### src/rtl/sram_100_qsys_arb_pkg.sv
// Shared definitions for the two-master sysid read arbiter: FSM states,
// grant encoding and latency limits.
package sram_100_qsys_arb_pkg;

   typedef enum logic [1:0] {
      IDLE  = 2'd0,
      ISSUE = 2'd1,
      WAIT  = 2'd2,
      RESP  = 2'd3
   } arb_state_e;

   // Plain constants so the state register stays a bare logic vector.
   localparam logic [1:0] ST_IDLE  = IDLE;
   localparam logic [1:0] ST_ISSUE = ISSUE;
   localparam logic [1:0] ST_WAIT  = WAIT;
   localparam logic [1:0] ST_RESP  = RESP;

   localparam logic GNT_M0 = 1'b0;
   localparam logic GNT_M1 = 1'b1;

   localparam int MAX_SLAVE_LAT = 7;
   localparam int LAT_CNT_W     = 3;

endpackage

### src/rtl/sram_100_qsys_rr_arb2.sv
// Combinational two-way round-robin: on a tie the master that did not win
// last time is granted; a lone requester always wins.
module sram_100_qsys_rr_arb2
   import sram_100_qsys_arb_pkg::*;
(
   input  logic [1:0] req,
   input  logic       last_grant,
   output logic       grant,
   output logic       any_req
);

   always_comb begin
      any_req = |req;
      grant   = GNT_M0;
      if (req == 2'b11) begin
         grant = ~last_grant;
      end else if (req[1]) begin
         grant = GNT_M1;
      end
   end

endmodule

### src/rtl/sram_100_qsys_sysid_arbiter.sv
// Shares one fixed-latency read slave between two Avalon-MM read masters,
// one transaction in flight at a time, round-robin between masters.
// Handshake: a master read is accepted in the single cycle where its
// read is high and waitrequest is low; its data returns as a one-cycle
// readdatavalid strobe SLAVE_LAT+1 cycles later.
module sram_100_qsys_sysid_arbiter
   import sram_100_qsys_arb_pkg::*;
#(
   parameter int ADDR_W    = 1,
   parameter int DATA_W    = 32,
   parameter int SLAVE_LAT = 0
) (
   input  logic              clock,
   input  logic              reset,
   input  logic [ADDR_W-1:0] m0_address,
   input  logic              m0_read,
   output logic              m0_waitrequest,
   output logic [DATA_W-1:0] m0_readdata,
   output logic              m0_readdatavalid,
   input  logic [ADDR_W-1:0] m1_address,
   input  logic              m1_read,
   output logic              m1_waitrequest,
   output logic [DATA_W-1:0] m1_readdata,
   output logic              m1_readdatavalid,
   output logic [ADDR_W-1:0] s_address,
   output logic              s_read,
   input  logic [DATA_W-1:0] s_readdata,
   output logic [1:0]        state_dbg
);

   localparam logic [LAT_CNT_W-1:0] LAT_LOAD =
      (SLAVE_LAT > 0) ? LAT_CNT_W'(SLAVE_LAT - 1) : '0;

   logic [1:0]           state;
   logic                 grant;
   logic                 last_grant;
   logic [LAT_CNT_W-1:0] lat_cnt;
   logic                 arb_grant;
   logic                 arb_any;
   logic                 arb_en;
   logic                 capture;

   sram_100_qsys_rr_arb2 u_rr (
      .req        ({m1_read, m0_read}),
      .last_grant (last_grant),
      .grant      (arb_grant),
      .any_req    (arb_any)
   );

   // RESP arbitrates like IDLE so back-to-back reads lose no cycle.
   assign arb_en  = (state == ST_IDLE) || (state == ST_RESP);
   assign capture = ((state == ST_ISSUE) && (SLAVE_LAT == 0)) ||
                    ((state == ST_WAIT) && (lat_cnt == '0));

   always_ff @(posedge clock) begin
      if (reset) begin
         state       <= ST_IDLE;
         grant       <= GNT_M0;
         last_grant  <= GNT_M1;
         lat_cnt     <= '0;
         s_address   <= '0;
         m0_readdata <= '0;
         m1_readdata <= '0;
      end else begin
         case (state)
            ST_IDLE, ST_RESP: begin
               if (arb_en && arb_any) begin
                  grant     <= arb_grant;
                  s_address <= (arb_grant == GNT_M1) ? m1_address : m0_address;
                  state     <= ST_ISSUE;
               end else begin
                  state <= ST_IDLE;
               end
            end
            ST_ISSUE: begin
               last_grant <= grant;
               if (SLAVE_LAT == 0) begin
                  state <= ST_RESP;
               end else begin
                  lat_cnt <= LAT_LOAD;
                  state   <= ST_WAIT;
               end
            end
            ST_WAIT: begin
               if (lat_cnt == '0) begin
                  state <= ST_RESP;
               end else begin
                  lat_cnt <= lat_cnt - LAT_CNT_W'(1);
               end
            end
            default: state <= ST_IDLE;
         endcase

         // Each master keeps its last returned word until the next strobe.
         if (capture) begin
            if (grant == GNT_M1) begin
               m1_readdata <= s_readdata;
            end else begin
               m0_readdata <= s_readdata;
            end
         end
      end
   end

   always_comb begin
      s_read           = (state == ST_ISSUE);
      m0_waitrequest   = !((state == ST_ISSUE) && (grant == GNT_M0));
      m1_waitrequest   = !((state == ST_ISSUE) && (grant == GNT_M1));
      m0_readdatavalid = (state == ST_RESP) && (grant == GNT_M0);
      m1_readdatavalid = (state == ST_RESP) && (grant == GNT_M1);
      state_dbg        = state;
   end

endmodule

### config.mk
export PLATFORM = ihp-sg13g2
export DESIGN_NAME = sram_100_qsys_sysid_arbiter
export DESIGN_NICKNAME = d
export VERILOG_FILES = /design/src/rtl/sram_100_qsys_arb_pkg.sv /design/src/rtl/sram_100_qsys_rr_arb2.sv /design/src/rtl/sram_100_qsys_sysid_arbiter.sv
export SDC_FILE = /design/constraint.sdc
export NUM_CORES = 1
export LEC_CHECK = 0
export BUFFER_PORTS_ARGS = -buffer_cell sg13g2_buf_2
export CAP_MARGIN = 10
export CORE_MARGIN = 20
export CORE_UTILIZATION = 60
export CTS_CLUSTER_SIZE = 8
export DETAILED_ROUTE_END_ITERATION = 10
export PLACE_DENSITY = 0.88
export REMOVE_ABC_BUFFERS = 1
export SYNTH_ARGS = -nofsm -noshare
export SYNTH_HDL_FRONTEND = slang
export SYNTH_SLANG_ARGS = --single-unit
### constraint.sdc
create_clock -name clock -period 1.7 [get_ports clock]
set_input_delay 0.34 -clock clock [delete_from_list [all_inputs] [get_ports clock]]
set_output_delay 0.34 -clock clock [all_outputs]
set_load 0.005 [all_outputs]
# Word level (Yosys, flattened, before mapping)

Cells that the tools add are included.
Widths: inputs -> output; s select.

Bits in registers: 72
Input port bits: 38
Output and inout bits: 72
Logic and storage cells: 40

$add $sub $neg: 1
Equality and inequality tests: 5
Multiplexer cells: 6
Bitwise gates (word level): 3
Reductions and logical operators: 18

Operators by type and width:

| cell                | number |
|---|---|
| $reduce_and 2->1    | 4 |
| $eq 2x2->1 const B  | 3 |
| $logic_and 1x1->1   | 6 |
| $pmux 2 s3          | 1 |
| $mux 1              | 4 |
| $reduce_or 2->1     | 2 |
| $logic_not 3->1     | 1 |
| $not 1->1           | 3 |
| $sub 3x1->3 const B | 1 |
| $eq 2x1->1 const B  | 1 |
| $logic_not 1->1     | 2 |
| $logic_not 2->1     | 1 |
| $logic_or 1x1->1    | 2 |
| $mux 2              | 1 |
| $ne 2x1->1 const B  | 1 |

# Depth between registers and ports, before layout

Gate-level depths: netlist of the first run.

Depth after elaboration: 5
Mapped depth: 7
Depth with buffers taken out: 5

# Cells and area by module

From an unflattened synthesis of the first run, not the netlist that was laid out.

Cell total of the unflattened synthesis: 295
Area, all modules: 6279.6 um^2

Modules (own cells, without submodules):

| module                      | instances | cells an instance | area an instance (um^2) | sequential area each (um^2) |
|---|---|---|---|---|
| sram_100_qsys_sysid_arbiter | 1         | 292               | 6256.1                  | 3527.2 |
| sram_100_qsys_rr_arb2       | 1         | 3                 | 23.6                    | 0.0 |

# Worst setup path before layout of the first run

No wires, ideal clock.

Kind: reg2reg
Start: register state[1] (netlist: state_dbg[1])
End: register m0_readdata[12]
Library setup time: 0.126 ns
Arrival: 0.973 ns
Data required time: 1.574 ns
Slack: 0.601 ns
Cell stages (with the launch flop): 8
Buffers on the path: 3
Period minus slack after synthesis: 1.099 ns
Cell sequence: dfrbpq_1 > buf_4 > nand2b_1 > buf_4 > nor4_2 > buf_8 > a22oi_1 > a21oi_1

Longest elaborated chain between the ends: 4
Elaborated cells between the ends (all ways): 5
Classes of those cells: eq/ne: 2; reduce/logical: 3

RTL lines:

| what                         | line                              | source |
|---|---|---|
| start: declaration           | sram_100_qsys_sysid_arbiter.sv:34 | `logic [1:0] state;` |
| start signal: assignment     | sram_100_qsys_sysid_arbiter.sv:57 | `state <= ST_IDLE;` |
| start signal: assignment     | sram_100_qsys_sysid_arbiter.sv:70 | `state <= ST_ISSUE;` |
| start signal: assignment     | sram_100_qsys_sysid_arbiter.sv:72 | `state <= ST_IDLE;` |
| $eq 2x2->1                   | sram_100_qsys_sysid_arbiter.sv:53 | `((state == ST_WAIT) && (lat_cnt == '0));` |
| $logic_and 1x1->1            | sram_100_qsys_sysid_arbiter.sv:53 |  |
| $logic_or 1x1->1 *           | sram_100_qsys_sysid_arbiter.sv:52 | `assign capture = ((state == ST_ISSUE) && (SLAVE_LAT == 0)) \|\|` |
| $reduce_and 2->1 (no line) * | -                                 |  |
| end signal: assignment       | sram_100_qsys_sysid_arbiter.sv:99 | `m0_readdata <= s_readdata;` |
| end: declaration             | sram_100_qsys_sysid_arbiter.sv:18 | `output logic [DATA_W-1:0] m0_readdata,` |

Mark *: on every way between the ends. The rest lies on a longest branch, timed or not.
A chain may end at the register's enable or synchronous reset.

# Worst setup path in the final report of the first run

Start: register state[0] (netlist: state_dbg[0])
End: output port s_read

Longest elaborated chain between the ends: 1

RTL lines:

| what             | line                               | source |
|---|---|---|
| $eq 2x1->1       | sram_100_qsys_sysid_arbiter.sv:106 | `s_read = (state == ST_ISSUE);` |
| end: declaration | sram_100_qsys_sysid_arbiter.sv:26  | `output logic s_read,` |

Every way passes these cells.

==> results.md, run 1 <==
- After detailed placement, the design holds a cell count of ~700.
- In this run the deepest clock path goes through 2 buffers.
- Synthesis inferred a little over 70 register bits.
- The final critical-path required period is between 1000 and 1500 ps.
- The aggregate routed wire length is approximately 19000 um.
- The synthesis-to-finish area growth is 24.9%.
- After synthesis, the netlist uses 24 different library cells.
- The path class of the tightest hold or removal check is in -> reg.
- The number of antenna diodes in the final layout is 0.
- The largest fanout of any net on the critical path is 8.
- In this run the critical register-to-register path is launched from state_dbg[0].
- The detail route stage leaves a number of antenna-violating nets equal to 0.
- The die is approximately 150 um wide.
- At the end of routability-driven placement, the weighted congestion stood at around 0.54.
- The worst path required time is between 1000 and 1500 ps.
- The start point of the critical path is state_dbg[0].
- The final reports fail on max-fanout violations.
- The netlist area before placement is 7870 um^2.
- The DRC violation count after routing is 0.
- The placed wire-length estimate is 14500 um.
- For this run, the post-layout net count is 764.
- The die covers 23900 um^2.
- Across all layers, the routed design uses 4556 vias.
- For the worst flop-to-flop path, the logic depth is 9.
- The total overflow left after global routing is 0.
- The root buffer cell is buf_4.
- Across all setup checks in the final design, the least slack found is between 200 and 250 ps.
- The critical path ends at s_read.
- The count of routing violations after the opening detailed-route iteration is roughly 360.
- The slack of the worst reg-to-reg path is about 270 ps.
- TritonCTS built the clock tree.
- Static timing analysis puts the maximum clock frequency at 667 MHz.
- The tool flagged a number of max-cap violations equal to 0.
- Clock latency on the worst-skew pair, taken at its later pin, is around 340 ps.
- Counting every instance in the synthesized netlist gives roughly 510.
- The total area inside the core boundary comes to 12500 um^2.
- The sequential element share of the synthesized area is 44.8%.
- Dividing the final minimum period by the clock period gives 88.1%.
- The class of the most critical setup path is reg -> out.
- The number of buffers inserted for hold repair after clock tree synthesis is 0.
- After detailed routing, the average wire length per cell comes to between 20 and 30 um.
- The layout has 550 filler cells.
- The run finished, with violations left.
- Global routing consumed, over all layers together, 10.5% of the routing resources.
- After routing, the total negative slack on setup checks comes to 0 ps.
- After floorplanning, the core was divided into 29 placement rows.
- After clock tree synthesis, the clock-pin slew on the worst setup and hold paths is 30 ps.
- The first global-routing pass estimated 28700 um of wire.
- Clock tree synthesis inserted a total of 17 buffers.
- The H-tree depth reported by CTS is 4.
- The number of endpoints with negative hold slack in the final report is 0.
- Summed over all cells, the static leakage comes to between 200 and 250 nW.
- The finished layout holds ~730 standard cells, fillers aside.
- The element type at the critical path start is a flip-flop.
- The yosys synthesis warning count is 1.
- Setup repair after global routing left no endpoint under its margin.
- The max-fanout violation count was 1.
- The detailed-router iteration count before antenna repair is 5.
- The worst slack on hold paths is ~220 ps.
- Once the floorplan was initialized, standard cells occupied between 60 and 70% of the core.
- The number of antenna violations at the first check in global routing is 0.
- The final-report max-slew violation count is 0.
- The worst-case IR drop observed on VDD is approximately 7.6 mV.
- Cells with a size suffix above 1 make up between 15 and 20% of the layout.
- The y dimension of the die is 155 um.
- The mean instance size in the synthesized netlist is about 16 um^2.
- The data arrival time of the critical path is between 1000 and 1500 ps.
- At the placement stage, the worst setup path has a slack of ~340 ps.
- The top-level port count is between 100 and 150.
- STA classifies the critical path endpoint as an output pin.
- The via count of the first global-routing pass is ~4.3k.
- Tap insertion was completed with 0 tapcells.
- The normalized max-slew margin is a little under nine tenths.
- Entering global routing, the biggest net connects 17 pins.
- Setup violations remaining at the end of the flow were counted as 0.
- In this run the critical register-to-register path is captured at m1_readdata[30].
- The primary flip-flop cell chosen by synthesis mapping is dfrbpq_1.
- The post-detailed-route via-to-cell ratio is between 6 and 7.
- Buffers placed on the I/O ports in this run total about 110.
- The transition at the pin with the smallest max-transition slack is 362 ps.
- The power per standard cell area is 449 nW/um^2.
- Across the routed clock network, the largest skew measured is 5.16 ps.
- Counting every sink on the clock net gives between 70 and 80.
layout by cell type (no fill, tap or decap), types with 4 or more instances in the layout:
master	synthesis	layout
a221oi_1	50	50
inv_1	6	13
buf_2	6	113
buf_8	5	16
tiehi	1	72
nor2_1	43	43
nand3_1	21	21
a21oi_1	81	81
nand2b_1	50	49
o21ai_1	27	27
nand3b_1	28	28
a22oi_1	4	4
buf_1	36	70
nor2b_1	16	16
dfrbpq_1	72	72
and3_1	13	13
mux2_1	4	4
nand2_1	24	24
nor3_1	6	6
synth_stat cells (7+ instances only):
master,number,area (um^2)
nor2b_1,16,145
o21ai_1,27,245
nand3_1,21,191
nand3b_1,28,356
and3_1,13,165
a21oi_1,81,735
nand2b_1,50,454
buf_1,36,261
a221oi_1,50,726
dfrbpq_1,72,3530
buf_4,7,102
nor2_1,43,312
nand2_1,24,174
layer usage:
metal | wire length, um | GRT usage, % | share of wire (%)
Metal2 | 9160 | 27.3 | 49
Metal4 | 1260 | 0.289 | 6.8
Metal3 | 8110 | 15.8 | 44
Metal5 | 31 | 0 | 0.17
registers in the layout, summed over array words and instances (netlist names):
| signal | count |
|---|---|
| m0_readdata | 32 |
| lat_cnt | 3 |
| state_dbg | 2 |
| grant | 1 |
| s_address | 1 |
| m1_readdata | 32 |
| last_grant | 1 |
stage by stage:
stage                     utilization (%)  area, um^2  total power [mW]
after floorplan                         -        7850              2.92
after global placement               74.9        9380              3.20
after detailed placement             74.9        9380              3.23
after CTS                            78.4        9820              4.43
after global routing                 78.4        9820              4.58
final                                78.4        9820              4.41
logic make-up (layout without fill, tap and decap cells):
| logic type | Yosys count | after routing | share of synthesized area [%] |
|---|---|---|---|
| and+or+nand+nor | 208 | 208 | 24.7 |
| AOI/OAI and AO/OA | 162 | 162 | 22.2 |
| DFF | 72 | 72 | 44.8 |
| buffers and inverters | 60 | 214 | 7.22 |
| muxes | 4 | 4 | 0.923 |
| other | 1 | 72 | 0.0923 |
worst min-delay path by stage:
stage                          from              end  slack, ps  cells past startpoint
global placement          s_address        s_address        290                      2
CTS                         m1_read            grant        210                      3
floorplan                 s_address        s_address        280                      2
global route                m1_read            grant        210                      3
finish                      m1_read            grant        220                      3
detailed placement  m1_readdata[15]  m1_readdata[15]        310                      2
final cells by class:
cell class	count	area, um^2	area share [%]
multi-input combinational	374	3770	38.4
tie	72	523	5.32
clock inverter	8	43.5	0.443
inverter	6	34.5	0.351
sequential	72	3530	35.9
clock buffer	17	392	3.99
timing repair buffer	183	1530	15.6
critical path, stage by stage, from the launching register on:
cell	delay, ps
dfrbpq_1	260
nand2b_2	130
inv_2	130
buf_1	180
buf_2	120
repair_timing:
action	CTS	global route
setup endpoints to repair	0	3
resized for setup	0	2
setup buffers	0	0
report_power, final:
part,switching [mW],internal (mW),total (mW)
clock,0.471,0.723,1.19
sequential,0.0711,2.47,2.54
combinational,0.372,0.298,0.670
total,0.915,3.49,4.41
No activity file was read; power rests on OpenSTA's default activity.
==> inputs of run 2 (changes only) <==
- CORE_UTILIZATION: 60 -> 47
- PLACE_DENSITY: 0.88 -> 0.71
- SKIP_CTS_REPAIR_TIMING: default -> 1
==> results.md, run 2 (synthesis gave the netlist of run 1 again) <==
- The post-CTS clock slew at the launch and capture registers of the worst setup and hold paths is 30 ps (about the same).
- The synthesis-to-finish area growth is 24.6%.
- The count of cells along the worst hold path is 2 (-1).
- The critical register-to-register path startpoint is state_dbg[0].
- The area enclosed by the die boundary is 28700 um^2 (+20%).
- The placed wire-length estimate came to 14500 um (-0.22%).
- In the final layout, the registers with the most flip-flops are m0_readdata x32, m1_readdata x32, lat_cnt x3.
- The maximum vdd ir drop came to 5.22 mV (-31%).
- The class of the tightest hold or removal check is in -> reg.
- The total via count in the routed design is 4356 (-4.4%).
- The residual overflow from global routing is 0 (unchanged).
- The total power is 4.42 mW (+0.32%).
- The data arrival time of the critical path is 1230 ps (+70 ps).
- The end-of-flow core utilization is 60.9% (-18 points).
- The diode insertion count for antenna repair is 0 (unchanged).
- The clock tree from TritonCTS is done.
- The final-report max-slew violation count is 0 (unchanged).
- The final layout net count was 761 (-0.39%).
- The number of failing setup endpoints in the final timing report is 0 (unchanged).
- The placed standard-cell area is 9360 um^2 (-0.19%).
- The total CTS buffers came to 17 (unchanged).
- The upper clock frequency limit is 636 MHz (-4.8%).
- The leakage dissipation came to 435 nW (+94%).
- The number of endpoints with negative hold slack in the final report is 0 (unchanged).
- The pre-CTS worst setup slack is 286 ps (-50.3 ps).
- The final routed wire length divided by cell count is 25.7 um (+1.3%).
- The worst setup path is captured at an output pin.
- The worst clock skew on the final layout is 10.0 ps (+4.86 ps).
- Leaving out fill and tap cells, the most frequent cell in the layout is buf_2.
- The global-route wire length before repair is 28700 um (-0.23%).
- The total placed cells including tap cells is 704 (-0.42%).
- The clock latency reported for the late side of the worst-skew pair was 340 ps (about the same).
- The final antenna-violating net count is 0 (unchanged).
- The number of fill cells in the layout was 904 (+64%).
- The deepest clock path buffer count is 2 (unchanged).
- The share of final-layout standard cells stronger than drive strength 1 is 18.2% (-0.062 points).
- The H-tree depth reported by CTS is 4 (unchanged).
- The element type at the critical path start is a flip-flop.
- The placeable core region is 16100 um^2 (+29%).
- The number of antenna violations at the first check in global routing was 0 (unchanged).
- The worst path required time is 1360 ps (about the same).
- The transition at the pin with the smallest max-transition slack was 281 ps (-81.7 ps).
- The worst hold path terminates at m1_readdata[1].
- The count of port buffers added during placement is 109 (unchanged).
- The number of standard cells in the final layout excluding fillers is 729 (-0.41%).
- The y dimension of the die is 169 um (+9.6%).
- The area of all placed cells without fillers was 9800 um^2 (-0.22%).
- The tapcell count is 0 (unchanged).
- The share of the cycle needed by the critical path after routing is 92.5% (+4.4 points).
- The DRC violation count after routing is 0 (unchanged).
- The detailed-router iteration count before antenna repair is 5 (unchanged).
- The power per standard cell area is 451 nW/um^2 (+0.55%).
- The total track usage is 8.80% (-1.7 points).
- The capturing point of the worst reg2reg path is m0_readdata[20].
- The x dimension of the die was 169 um (+9.6%).
- The run finished, with violations left.
- The largest fanout of any net on the critical path is 8 (unchanged).
- The normalized max-slew margin is 88.8% (+3.3 points).
- The starting utilization of the core area is 48.8% (-14 points).
- The logic depth of the worst register-to-register path was 8 (-1).
- The worst setup slack after layout is 127 ps (-74.8 ps).
- The final critical-path required period is 1570 ps (+74.8 ps).
- In this run the clock root is driven by a buf_4.
- The library cells used most frequently in the layout, excluding fill and tap cells, are buf_2 (112), a21oi_1 (81), dfrbpq_1 (72), tiehi (72), buf_1 (67).
- The max-fanout violation count was 1 (unchanged).
- The count of routing violations after the opening detailed-route iteration came to 327 (-8.9%).
- The final weighted congestion in routability-driven placement was 0.539 (-0.83%).
- The pin count of the biggest net entering global routing is 17 (unchanged).
- The via count of the first global-routing pass is 4253 (-1.9%).
- The count of standard-cell rows is 33 (+14%).
- The top-level port count is 110 (unchanged).
- The final reports fail on max-fanout violations.
- The startpoint identified for the worst hold timing path is reset.
- Setup repair after global routing left no endpoint under its margin.
- The aggregate routed wire length is 18700 um (+0.93%).
- The slack of the worst reg-to-reg path came to 300 ps (+30 ps).
- The critical path is of the reg -> out type.
- The total clock sinks is 72 (unchanged).
- The number of max-cap violations is 0 (unchanged).
- The post-detailed-route via-to-cell ratio was 5.98 (-4.0%).
==> run 2: metal layers <==
metal   up-vias  routed length [um]  global-route usage, %
Metal5        -                   0                      0
Metal4        2                 549                      0
Metal3      127                8690                   13.9
Metal2     1968                9480                   22.2
Metal1     2259                   -                      -
==> run 2: final cells by class <==
class,count,area [um^2],area share [%]
Clock buffer,17,392,4.00
Clock inverter,8,43.5,0.444
Inverter,6,34.5,0.352
Multi-Input combinational cell,374,3760,38.4
Sequential cell,72,3530,36.0
Tie cell,72,523,5.33
Timing Repair Buffer,180,1520,15.5
==> run 2: worst max-delay path by stage <==
stage	from	end	slack [ps]	depth (start not counted)
after CTS	state_dbg[0]	state_dbg[0]	70	4
final	state_dbg[0]	state_dbg[0]	130	4
after global routing	state_dbg[0]	s_read	6	4
after floorplan	state_dbg[0]	m0_readdata[0]	-700	4
after detailed placement	state_dbg[0]	m0_readdata[20]	290	8
after global placement	state_dbg[0]	m1_readdata[0]	360	6
==> run 2: critical path, stage by stage (launching register included) <==
cell and delay, ps:
dfrbpq_1 250, buf_2 170, buf_1 170, buf_1 190, buf_2 120
==> run 2: through the flow <==
stage / setup TNS [ps] / hold WS [ps]
3_5_place_dp: 0 / 289
4_1_cts: 0 / 201
3_3_place_gp: 0 / 289
6_report: 0 / 202
5_1_grt: 0 / 178
2_1_floorplan: -41410 / 284
==> run 2: where the power goes <==
| part | internal [mW] | total (mW) | switching, mW |
|---|---|---|---|
| Sequential | 2.47 | 2.55 | 0.0728 |
| Combinational | 0.298 | 0.664 | 0.366 |
| Clock | 0.724 | 1.21 | 0.490 |
| Total | 3.49 | 4.42 | 0.929 |
==> inputs of run 3 (changes only) <==
- CTS_BUF_LIST: default -> sg13g2_buf_8
- PLACE_DENSITY: 0.71 -> 0.74
- SYNTH_HIERARCHICAL: default -> 1
==> results.md, run 3 <==
- Leaving out fill and tap cells, the most frequent cell in the layout is buf_2.
- By area, the combinational part of the netlist is dominated by multiplexers.
- STA classifies the critical path startpoint as a flip-flop.
- The y dimension of the die is 156 um (-8.1%).
- The deepest clock path buffer count was 2 (unchanged).
- The count of port buffers added during placement is 109 (unchanged).
- The final layout net count came to 542 (-29%).
- The power per standard cell area was 503 nW/um^2 (+11%).
- The max-fanout violation count was 1 (unchanged).
- The total CTS buffers is 17 (unchanged).
- The yosys synthesis warning count is 4 (+3).
- The share of synthesized cell area in and, or, nand and nor gates is 17.6% (-7.1 points).
- The flow ran to the end, but the final reports show violations.
- The pin count of the biggest net entering global routing is 17 (unchanged).
- The aggregate routed wire length is 11600 um (-38%).
- The final routed wire length divided by cell count is 22.8 um (-11%).
- TritonCTS built the clock tree.
- The sequential element share of the synthesized area is 56.2% (+11 points).
- The capturing point of the worst reg2reg path is m1_readdata[31].
- The part of the total power dissipated in combinational logic came to 10.5% (-4.5 points).
- The area of all placed cells without fillers is 8130 um^2 (-17%).
- In the post-synthesis netlist, the cell with the most instances is nor2b_1.
- The mean instance size in the synthesized netlist is 21.3 um^2 (+37%).
- The number of max-cap violations is 0 (unchanged).
- The number of fill cells in the layout came to 643 (-29%).
- The sequential share of power is 60.4% (+2.8 points).
- The starting utilization of the core area is 49.7% (+0.88 points).
- The DRC violation count after routing is 0 (unchanged).
- The final-report max-slew violation count is 0 (unchanged).
- The normalized max-slew margin is 90.9% (+2.1 points).
- By area the synthesized netlist is led by dfrbpq_1 (56%), mux2_1 (18%), nor2b_1 (14%).
- The placed standard-cell area is 7680 um^2 (-18%).
- The share of the synthesized netlist area taken by xor and xnor gates was 0% (unchanged).
- The synthesized instance count is 295 (-42%).
- The placeable core region was 12600 um^2 (-22%).
- The area enclosed by the die boundary is 24200 um^2 (-16%).
- The post-CTS clock slew at the launch and capture registers of the worst setup and hold paths is 30 ps (about the same).
- The root buffer cell chosen for the clock tree is buf_8.
- The number of endpoints with negative hold slack in the final report came to 0 (unchanged).
- The final antenna-violating net count was 0 (unchanged).
- The net switching power figure is 0.658 mW (-29%).
- The number of failing setup endpoints in the final timing report is 0 (unchanged).
- The count of routing violations after the opening detailed-route iteration is 97 (-70%).
- The top-level port count came to 110 (unchanged).
- The largest fanout of any net on the critical path was 7 (-1).
- The total track usage is 6.78% (-2.0 points).
- The count of cells along the worst hold path is 2 (unchanged).
- The largest registers in the layout are m0_readdata x32, m1_readdata x32, lat_cnt x3.
- The placed wire-length estimate is 9530 um (-34%).
- The total via count in the routed design was 2406 (-45%).
- The tapcell count came to 0 (unchanged).
- The clock latency reported for the late side of the worst-skew pair came to 220 ps (-120 ps).
- The fraction of power consumed by the clock network came to 29.1% (+1.7 points).
- The detailed-router iteration count before antenna repair is 4 (-1).
- The number of antenna violations at the first check in global routing is 0 (unchanged).
- STA classifies the critical path endpoint as a flip-flop.
- The transition at the pin with the smallest max-transition slack is 227 ps (-53.6 ps).
- The share of final-layout standard cells stronger than drive strength 1 is 27.3% (+9.0 points).
- The logic depth of the worst register-to-register path is 6 (-2).
- From synthesis to final layout, the design area changed by 29.4%.
- The residual overflow from global routing is 0 (unchanged).
- The area taken by flip-flops and latches was 3530 um^2 (unchanged).
- Setup repair after global routing left no endpoint under its margin.
- The number of different library cells in the post-synthesis netlist came to 21 (-13%).
- The final weighted congestion in routability-driven placement is 0.547 (+1.4%).
- The via count of the first global-routing pass is 2717 (-36%).
- The most critical setup path has its startpoint at state_dbg[0].
- The checks that failed: max-fanout violations.
- The class of the tightest hold or removal check is reg -> reg.
- The H-tree depth reported by CTS was 4 (unchanged).
- The worst path required time is 1800 ps (+440 ps).
- The diode insertion count for antenna repair is 0 (unchanged).
- Ranked by instance count, the synthesized netlist is headed by nor2b_1 (98), dfrbpq_1 (72), mux2_1 (64).
- The count of standard-cell rows came to 29 (-12%).
- The final critical-path required period is 1380 ps (-194 ps).
- The maximum vdd ir drop is 7.12 mV (+36%).
- The total area of multi-input combinational cells is 2380 um^2 (-37%).
- The data arrival time of the critical path was 1480 ps (+250 ps).
- The multiplexer fraction of the synthesized cell area was 19.1% (+18 points).
- The worst clock skew on the final layout came to 3.53 ps (-6.48 ps).
- The end-of-flow core utilization came to 64.4% (+3.5 points).
- The post-detailed-route via-to-cell ratio came to 4.72 (-21%).
- The critical register-to-register path startpoint is state_dbg[0].
- The upper clock frequency limit is 725 MHz (+14%).
- The design internal power is 3.43 mW (-1.9%).
- The netlist area before placement came to 6280 um^2 (-20%).
- The area share of the largest cell type after synthesis is 56.2% (+11 points).
- The x dimension of the die is 156 um (-8.1%).
- In this run the worst setup path terminates at m1_readdata[31].
- Summed over all instances, the cell type with the most area after synthesis is dfrbpq_1.
- The synthesized flop and latch total is 72 (unchanged).
- The leakage dissipation is 329 nW (-24%).
- The share of the cycle needed by the critical path after routing is 81.2% (-11 points).
- The global-route wire length before repair is 18100 um (-37%).
- Leaving out fill and tap cells, the most frequent cells in the layout are buf_2 (117), nor2b_1 (98), dfrbpq_1 (72), tiehi (72), mux2_1 (64).
- The pre-CTS worst setup slack came to 341 ps (+55.0 ps).
- The compound-gate portion of the synthesized area is 1.24% (-21 points).
- The worst setup slack after layout is 320 ps (+194 ps).
- The total clock sinks is 72 (unchanged).
- The class of the most critical setup path is reg -> reg.
- The primary flip-flop cell chosen by synthesis mapping is dfrbpq_1.
- The share of total power consumed by net switching is 16.1% (-4.9 points).
- The slack of the worst reg-to-reg path is 320 ps (+20 ps).
-- run 3: cell count changes after synthesis, sizes merged, moves of 25 or more --
cell / change
a221oi: -49
nand2b: -48
nor2b: +82
nand3b: -28
mux2: +62
buf: -34
nor2: -37
a21oi: -76
o21ai: -25
-- run 3: layout make-up --
cell class                      instances  area share (%)
Tie cell                               72            6.43
Clock buffer                           17            4.93
Clock inverter                          8           0.536
Inverter                                5           0.357
Timing Repair Buffer                  139            15.0
Multi-Input combinational cell        197            29.3
Sequential cell                        72            43.4
-- run 3: worst max-delay path, cell delays in order (launching register included) --
cell and delay, ps:
dfrbpq_1 220, nand2b_2 180, or2_1 140, o21ai_1 150
buf_2 150, buf_1 210, mux2_1 210
-- run 3: power groups by stage --
stage	registers (mW)	clock network, mW	logic [mW]
finish	2.47	1.19	0.428
global route	2.48	1.28	0.471
CTS	2.47	1.22	0.433
detailed placement	2.49	0	0.432
global placement	2.49	0	0.426
floorplan	2.48	0	0.274
-- run 3: worst min path at each step --
stage	from	to	slack [ps]
floorplan	lat_cnt[2]	lat_cnt[2]	270
finish	lat_cnt[2]	lat_cnt[2]	300
detailed placement	lat_cnt[2]	lat_cnt[2]	290
global placement	lat_cnt[2]	lat_cnt[2]	290
CTS	lat_cnt[2]	lat_cnt[2]	300
global route	lat_cnt[2]	lat_cnt[2]	320
-- run 3: cells by family after synthesis --
family | after synthesis
flip-flops | 72
multiplexers | 66
AO/OA/AOI/OAI | 8
AND/OR/NAND/NOR | 123
other | 1
buffers and inverters | 25
-- run 3: through the flow --
step / hold slack [ps] / power (mW) / setup TNS [ps] / std cells
6_report: 303 / 4.09 / 0 / 510
4_1_cts: 300 / 4.12 / 0 / 510
3_5_place_dp: 290 / 2.92 / 0 / 485
3_3_place_gp: 290 / 2.91 / 0 / 485
5_1_grt: 321 / 4.23 / 0 / 510
2_1_floorplan: 274 / 2.76 / -26700 / 346
-- run 3: per-layer routing --
metal | vias up | track usage [%] | wire length [um]
Metal1 | 1374 | - | -
Metal2 | 1019 | 16.1 | 5920
Metal3 | 13 | 11.5 | 5630
Metal4 | 0 | 0 | 73
Metal5 | - | 0 | 0
